$ cat src/rtl/count_uart_tx.sv
// count_uart_tx: captures every change of a counter value into a small FIFO and sends each
// captured word as a UART frame. Define COUNT_UART_TX_PARITY_EN to add an even-parity bit.
module count_uart_tx #(
   parameter int DATA_WIDTH   = 8,
   parameter int CLKS_PER_BIT = 16,
   parameter int FIFO_DEPTH   = 4
) (
   input  logic                  clock,
   input  logic                  reset_n,
   input  logic [DATA_WIDTH-1:0] data_in,
   output logic                  tx,
   output logic                  busy,
   output logic                  fifo_full,
   output logic [7:0]            dropped_count
);
   localparam int AW    = $clog2(FIFO_DEPTH);
   localparam int BIT_W = $clog2(DATA_WIDTH + 1);
   localparam int CYC_W = $clog2(CLKS_PER_BIT);

`ifdef COUNT_UART_TX_PARITY_EN
   typedef enum logic [2:0] {IDLE, START, DATA, PARITY, STOP} state_t;
`else
   typedef enum logic [2:0] {IDLE, START, DATA, STOP} state_t;
`endif

   state_t                state_q, state_d;
   logic [DATA_WIDTH-1:0] shift_q, shift_d;
   logic [BIT_W-1:0]      bit_q, bit_d;
   logic [CYC_W-1:0]      cyc_q, cyc_d;
   logic                  tx_q, tx_d;
   logic [DATA_WIDTH-1:0] prev_q, prev_d;
   logic [AW:0]           wr_q, wr_d;
   logic [AW:0]           rd_q, rd_d;
   logic [DATA_WIDTH-1:0] mem_q [FIFO_DEPTH];
   logic [DATA_WIDTH-1:0] mem_d [FIFO_DEPTH];
   logic [7:0]            drop_q, drop_d;
`ifdef COUNT_UART_TX_PARITY_EN
   logic                  par_q, par_d;
`endif

   logic push_req, fifo_empty, full, pop, push_ok, cyc_last;

   always_comb begin
      push_req   = (data_in != prev_q);
      fifo_empty = (wr_q == rd_q);
      full       = (wr_q[AW] != rd_q[AW]) && (wr_q[AW-1:0] == rd_q[AW-1:0]);
      pop        = (state_q == IDLE) && !fifo_empty;
      // A pop on the same edge frees the slot, so a push into a full FIFO still lands.
      push_ok    = push_req && (!full || pop);
      cyc_last   = (cyc_q == CYC_W'(CLKS_PER_BIT - 1));
   end

   always_comb begin
      prev_d = prev_q;
      wr_d   = wr_q;
      rd_d   = rd_q;
      mem_d  = mem_q;
      drop_d = drop_q;
      if (push_req) prev_d = data_in;
      if (push_ok) begin
         mem_d[wr_q[AW-1:0]] = data_in;
         wr_d = wr_q + {{AW{1'b0}}, 1'b1};
      end else if (push_req && (drop_q != 8'hFF)) begin
         drop_d = drop_q + 8'd1;
      end
      if (pop) rd_d = rd_q + {{AW{1'b0}}, 1'b1};
   end

   always_comb begin
      state_d = state_q;
      shift_d = shift_q;
      bit_d   = bit_q;
      cyc_d   = cyc_q;
      tx_d    = 1'b1;
`ifdef COUNT_UART_TX_PARITY_EN
      par_d   = par_q;
`endif
      // tx_d follows the current state, so the line lags the state register by one cycle.
      case (state_q)
         IDLE: begin
            if (pop) begin
               shift_d = mem_q[rd_q[AW-1:0]];
               bit_d   = '0;
               cyc_d   = '0;
               state_d = START;
`ifdef COUNT_UART_TX_PARITY_EN
               par_d   = ^mem_q[rd_q[AW-1:0]];
`endif
            end
         end
         START: begin
            tx_d  = 1'b0;
            cyc_d = cyc_last ? '0 : cyc_q + CYC_W'(1);
            if (cyc_last) state_d = DATA;
         end
         DATA: begin
            tx_d  = shift_q[0];
            cyc_d = cyc_last ? '0 : cyc_q + CYC_W'(1);
            if (cyc_last) begin
               shift_d = shift_q >> 1;
               if (bit_q == BIT_W'(DATA_WIDTH - 1)) begin
`ifdef COUNT_UART_TX_PARITY_EN
                  state_d = PARITY;
`else
                  state_d = STOP;
`endif
               end else begin
                  bit_d = bit_q + BIT_W'(1);
               end
            end
         end
`ifdef COUNT_UART_TX_PARITY_EN
         PARITY: begin
            tx_d  = par_q;
            cyc_d = cyc_last ? '0 : cyc_q + CYC_W'(1);
            if (cyc_last) state_d = STOP;
         end
`endif
         STOP: begin
            tx_d  = 1'b1;
            cyc_d = cyc_last ? '0 : cyc_q + CYC_W'(1);
            if (cyc_last) state_d = IDLE;
         end
         default: state_d = IDLE;
      endcase
   end

   always_ff @(posedge clock or negedge reset_n) begin
      if (!reset_n) begin
         state_q <= IDLE;
         shift_q <= '0;
         bit_q   <= '0;
         cyc_q   <= '0;
         tx_q    <= 1'b1;
         prev_q  <= '0;
         wr_q    <= '0;
         rd_q    <= '0;
         mem_q   <= '{default: '0};
         drop_q  <= '0;
`ifdef COUNT_UART_TX_PARITY_EN
         par_q   <= 1'b0;
`endif
      end else begin
         state_q <= state_d;
         shift_q <= shift_d;
         bit_q   <= bit_d;
         cyc_q   <= cyc_d;
         tx_q    <= tx_d;
         prev_q  <= prev_d;
         wr_q    <= wr_d;
         rd_q    <= rd_d;
         mem_q   <= mem_d;
         drop_q  <= drop_d;
`ifdef COUNT_UART_TX_PARITY_EN
         par_q   <= par_d;
`endif
      end
   end

   assign tx            = tx_q;
   assign busy          = (state_q != IDLE);
   assign fifo_full     = full;
   assign dropped_count = drop_q;

endmodule

$ cat config.mk
export PLATFORM = asap7
export DESIGN_NAME = count_uart_tx
export DESIGN_NICKNAME = d
export VERILOG_FILES = /design/src/rtl/count_uart_tx.sv
export SDC_FILE = /design/constraint.sdc
export NUM_CORES = 1
export LEC_CHECK = 0
export BUFFER_PORTS_ARGS = -buffer_cell BUFx2_ASAP7_75t_R
export CORE_ASPECT_RATIO = 0.9
export CORE_MARGIN = 2
export CORE_UTILIZATION = 60
export CORNER = WC
export DETAILED_ROUTE_END_ITERATION = 8
export PLACE_DENSITY = 0.9
export SETUP_SLACK_MARGIN = 2.0
export SLEW_MARGIN = 20
export SYNTH_ARGS = -nofsm -noshare
export SYNTH_HDL_FRONTEND = slang
export SYNTH_SLANG_ARGS = --single-unit
$ cat constraint.sdc
# times in ps, capacitances in fF
create_clock -name clock -period 550 [get_ports clock]
set_input_delay 55 -clock clock [delete_from_list [all_inputs] [get_ports clock]]
set_output_delay 55 -clock clock [all_outputs]
set_load 0.5 [all_outputs]
# [Yosys cells after proc, flatten, opt, wreduce, memory -nomap -nowiden]
# Cells that the tools add are included.
[classes] n_mux=22 n_addsub=5 n_bitwise=3 eq_ne=16 reduce_logical=18 order_cmp=3
[ops] cell="8-bit two-way mux" n=5
[ops] cell="32-bit bitwise mux" n=1
[ops] cell="8-bit binary-select mux with 2-bit select" n=1
[ops] cell="8-bit demux with 2-bit select" n=1
[ops] cell="4-bit two-way mux" n=4
[ops] cell="4-bit case mux with 2 select lines" n=2
[ops] cell="8-bit case mux with 2 select lines" n=1
[ops] cell="3-bit two-way mux" n=5
[ops] cell="2-bit inequality test (second input constant)" n=6
[ops] cell="3-bit case mux with 4 select lines" n=1
[ops] cell="4-bit by 1-bit adder with 4-bit output (second input constant)" n=2
[ops] cell="8-bit by 1-bit adder with 8-bit output (second input constant)" n=1
[ops] cell="8-bit inequality test" n=1
[ops] cell="8-bit inequality test (second input constant)" n=1
[ops] cell="3-bit by 1-bit adder with 3-bit output (second input constant)" n=2
[ops] cell="3-bit by 2-bit == test with 1-bit output (second input constant)" n=2
[ops] cell="3-bit >= comparator (second input constant)" n=2
[ops] cell="2-bit inverter with 3-bit output" n=2
[ops] cell="1-bit logical AND" n=5
[ops] cell="5-bit AND reduction" n=1
[ops] cell="4-bit by 3-bit == test with 1-bit output (second input constant)" n=1
[ops] cell="4-bit == test (second input constant)" n=1
[ops] cell="2-bit AND reduction" n=2
[ops] cell="4-bit AND reduction" n=1
[ops] cell="14 further kinds" n=16
[word_totals] out_inout_bits=11 wordCells=80 register_bits=74 inputBits=10

# [Logic depth before layout (Yosys ltp)]
[depth] word_depth=7 depth_mapped=9 ltp_nobuf=6

# [Worst setup path before layout]
# OpenSTA, ideal clock, no wires.
[synth_path] kind="reg-to-reg" from="register state_q[1]" to="register drop_q[3], in the netlist dropped_count[3]" path_buffers=1 synth_period_minus_slack_ps=455.5 t_required_ps=510.9 arrival_ps=416.4 path_stages_with_launch=8 path_slack_ps=94.5 path_cell_list="DFFASRHQNx1 AND2x4 INVx2 BUFx3 AND4x2 AND4x1 AND3x1 XNOR2x1"
[synth_via] elab_chain_len=6
[synth_rtl] item="start: declaration" line="26" source="state_t state_q, state_d;"
[synth_rtl] item="start signal: assignment" line="144" source="state_q <= state_d;"
[synth_rtl] item="3-bit logical NOT" line="47" source="pop = (state_q == IDLE) && !fifo_empty;"
[synth_rtl] item="1-bit logical AND" line="47"
[synth_rtl] item="1-bit logical OR" line="49" source="push_ok = push_req && (!full || pop);"
[synth_rtl] item="1-bit logical AND" line="49"
[synth_rtl] item="1-bit inverter (no line)"
[synth_rtl] item="2-bit AND reduction (no line)"
[synth_rtl] item="end signal: assignment" line="153" source="drop_q <= drop_d;"
[synth_rtl] item="end: declaration" line="36" source="logic [7:0] drop_q, drop_d;"
# No other way between the ends.
# A chain may end at the register's enable or synchronous reset.

# [Worst setup path in the final report]
[layout_path] from="register wr_q[1]" to="register mem_q[9] in the netlist's numbering"
[layout_via] elab_chain_len=6
[layout_rtl] item="start: declaration" line="32" source="logic [AW:0] wr_q, wr_d;"
[layout_rtl] item="start signal: assignment" line="150" source="wr_q <= wr_d;"
[layout_rtl] item="2-bit inverter with 3-bit output (implied by the code)" line="61" source="mem_d[wr_q[AW-1:0]] = data_in;"
[layout_rtl] item="3-bit >= comparator (implied by the code) / 3-bit by 1-bit less-than comparator with 1-bit output (equally long branches)" line="61"
[layout_rtl] item="1-bit logical AND (implied by the code)" line="61"
[layout_rtl] item="8-bit two-way mux (implied by the code)" line="61"
[layout_rtl] item="8-bit demux with 2-bit select" line="61"
[layout_rtl] item="32-bit bitwise mux" line="61"
[layout_rtl] item="end signal: assignment" line="152" source="mem_q <= mem_d;"
[layout_rtl] item="end: declaration" line="34" source="logic [DATA_WIDTH-1:0] mem_q [FIFO_DEPTH];"
# Parallel ways exist; a longest one is shown, timed or not.

==> metrics <==
status=finished clean; Die X=14.3 um; HPWL after DPL=671 um; clk sink count=73; Seq/Total Area, Yosys=48.5%; largest net degree at the start of global routing=54; share of layout cells above drive strength 1=34.2%; M3 Wirelength=480 um; Main synth FF type=DFFASRHQNx1; Syn Std Cell Area=57.1 um2; cell taking the most area after synthesis=DFFASRHQNx1; Final setup violation count=0; min-delay worst type=in2reg; Async SR Flop Fraction=100%; RSZ-0062 raised after global routing=false; Tmin final=492 ps; Die Height=13.3 um; Power Density=9600 nW/um2; WS Path Type=reg2reg; M4 wire length=111 um; Slew Limit Fails=0; most frequent cell after synthesis=DFFASRHQNx1; Tot GR Track Use=6.00%; Clock H-tree levels=3; Synth Area per Inst=0.152 um2; TritonCTS clock tree=done; maximum ir drop on the vdd rail=3.49 mV; Hold Fails Final Rpt=0; Cell variety after synth=35; Max Cap Violations=0; Die ar.=189 um2; global-route wire length before repair=1540 um; dominant cells by area after synthesis=DFFASRHQNx1, NAND2x1, OA21x2; Max Root-Sink Buffers=2; RD Place Congestion=0.546; Max Clock Freq=2030 MHz; final global-route overflow total=0; detailed-router iteration count before antenna repair=4; DR vias/cell=6.50; Port Buffers=20; Setup Skew=9.27 ps; leakage power=568 nW; hold buffer count at cts=17; CP Data Arrival Time=560 ps; final WL=927 um; Yosys reg bits=73; dpl cell area=60.7 um2; CTS root buf=BUFx2; YS warnings=1; Initial Util=62.8%; max_slew headroom=35.2%; Worst Setup End Kind=register; clock buffer count from CTS=9; setup bufs post-CTS=0; Routed Antenna Nets=0; routed via count=3566; Final period util=89.4%; pre-CTS WS=72.0 ps; post-CTS sizing=0; Final Worst Setup Slack=58.1 ps; # DRC=0; clk slew on worst S/H paths=53 ps; Hold Startpoint=data_in[1]; Least-Margin Pin Slew=207 ps; nets=489; Power Total=617 uW; Clk Latency, worst-skew pair=96 ps; CP startpoint kind=register; CP Data Required Time=618 ps; wire length per cell=1.69 um; vias in the first global route=3266; M2 WL=320 um; Synth Instances=376; crit path max fanout=16; top-area cell type share of the netlist area=48.5%; n_diodes=0; final instance area=64.3 um2; FF-to-FF Start=wr_q[1]$_DFFE_PN0P_; Setup TNS Final=0 ps; core area=90.9 um2; CP Launch Point=wr_q[1]$_DFFE_PN0P_; Boundary Pins=21; row cnt=33; area delta synth->final=12.7%; Post-synth top cells=DFFASRHQNx1, NAND2x1, INVx1; initial drt markers=111
## power breakdown
group	leakage [nW]	switching, mW	internal (mW)	total, mW
combinational	354	0.135	0.169	0.305
clock	25.6	0.0397	0.0363	0.0760
sequential	189	0.0454	0.191	0.236
## final timing paths
path                                          endpoint  slack [ps]  cells past startpoint
max in group asynchronous         mem_q[2]$_DFFE_PN0P_         400                      7
worst max register to register    mem_q[9]$_DFFE_PN0P_          58                      4
worst min-delay path             prev_q[1]$_DFFE_PN0P_          19                      3
min in group asynchronous                 tx$_DFF_PN1_          27                      5
worst max-delay path              mem_q[9]$_DFFE_PN0P_          58                      4
worst min register to register  shift_q[7]$_DFFE_PN0P_          84                      1
## registers in the layout, summed over array words and instances, names as in the netlist
register and flops:
dropped_count 8, rd_q 3, state_q 2, wr_q 3
mem_q 32, bit_q 4, tx 1, cyc_q 4
shift_q 8, prev_q 8
## placed cells by master (no fill, tap or decap), types with 4 or more instances in the layout
cell         instances
AND3x1               9
BUFx2               56
NOR2x1              15
AO21x2               7
AO221x1              4
OAI21x1              6
OA21x2              42
AO21x1               8
XNOR2x2             11
TIEHIx1             73
INVx1               45
NAND2x1             55
AND4x1               5
OA211x2             19
OR4x1                4
OR3x1               11
DFFASRHQNx1         73
XOR2x2              12
## critical path, cell delays in order, from the launching register on
cell and delay [ps]:
DFFASRHQNx1 144, XNOR2x2 62, AND3x1 53, AO221x1 134, OA21x2 66
## cell families (layout without fill, tap and decap cells)
| logic type | count (synthesis) | after routing | synth area share (%) |
|---|---|---|---|
| AND/OR/NAND/NOR | 111 | 111 | 17.7 |
| flip-flops | 73 | 73 | 48.5 |
| other | 1 | 73 | 0.0766 |
| XOR/XNOR | 26 | 26 | 7.38 |
| buffers and inverters | 76 | 111 | 9.56 |
| AO/OA/AOI/OAI | 89 | 89 | 16.8 |
## cell type report
cell class              instances  area (um2)
clock buffers                  14        1.49
clock inverters                 1      0.0729
fillers                       386        26.6
inverters                      46        2.03
multi-input cells             226        23.9
flip-flops and latches         73        27.7
well taps                      66        1.92
tie cells                      73        3.19
repair buffers                 50        4.05
## routing by layer
metal  track usage, %  part of all wire (%)  vias up
M3               12.4                    52      218
M4               2.10                    12       26
M5               1.25                   1.6        0
M6                  0                     0        0
M1                  -                     -     1350
M2               13.4                    35     1972
M7                  0                     0        -
## through the flow
stage                     cells  hold WS, ps  utilization [%]
final                       549         18.7             70.7
after CTS                   543         16.3             69.8
after global placement      511         74.5             66.8
after detailed placement    511         75.3             66.8
after floorplan             448         12.2                -
after global routing        549         8.84             70.7
Note: power is estimated with default switching activity, not from simulation.
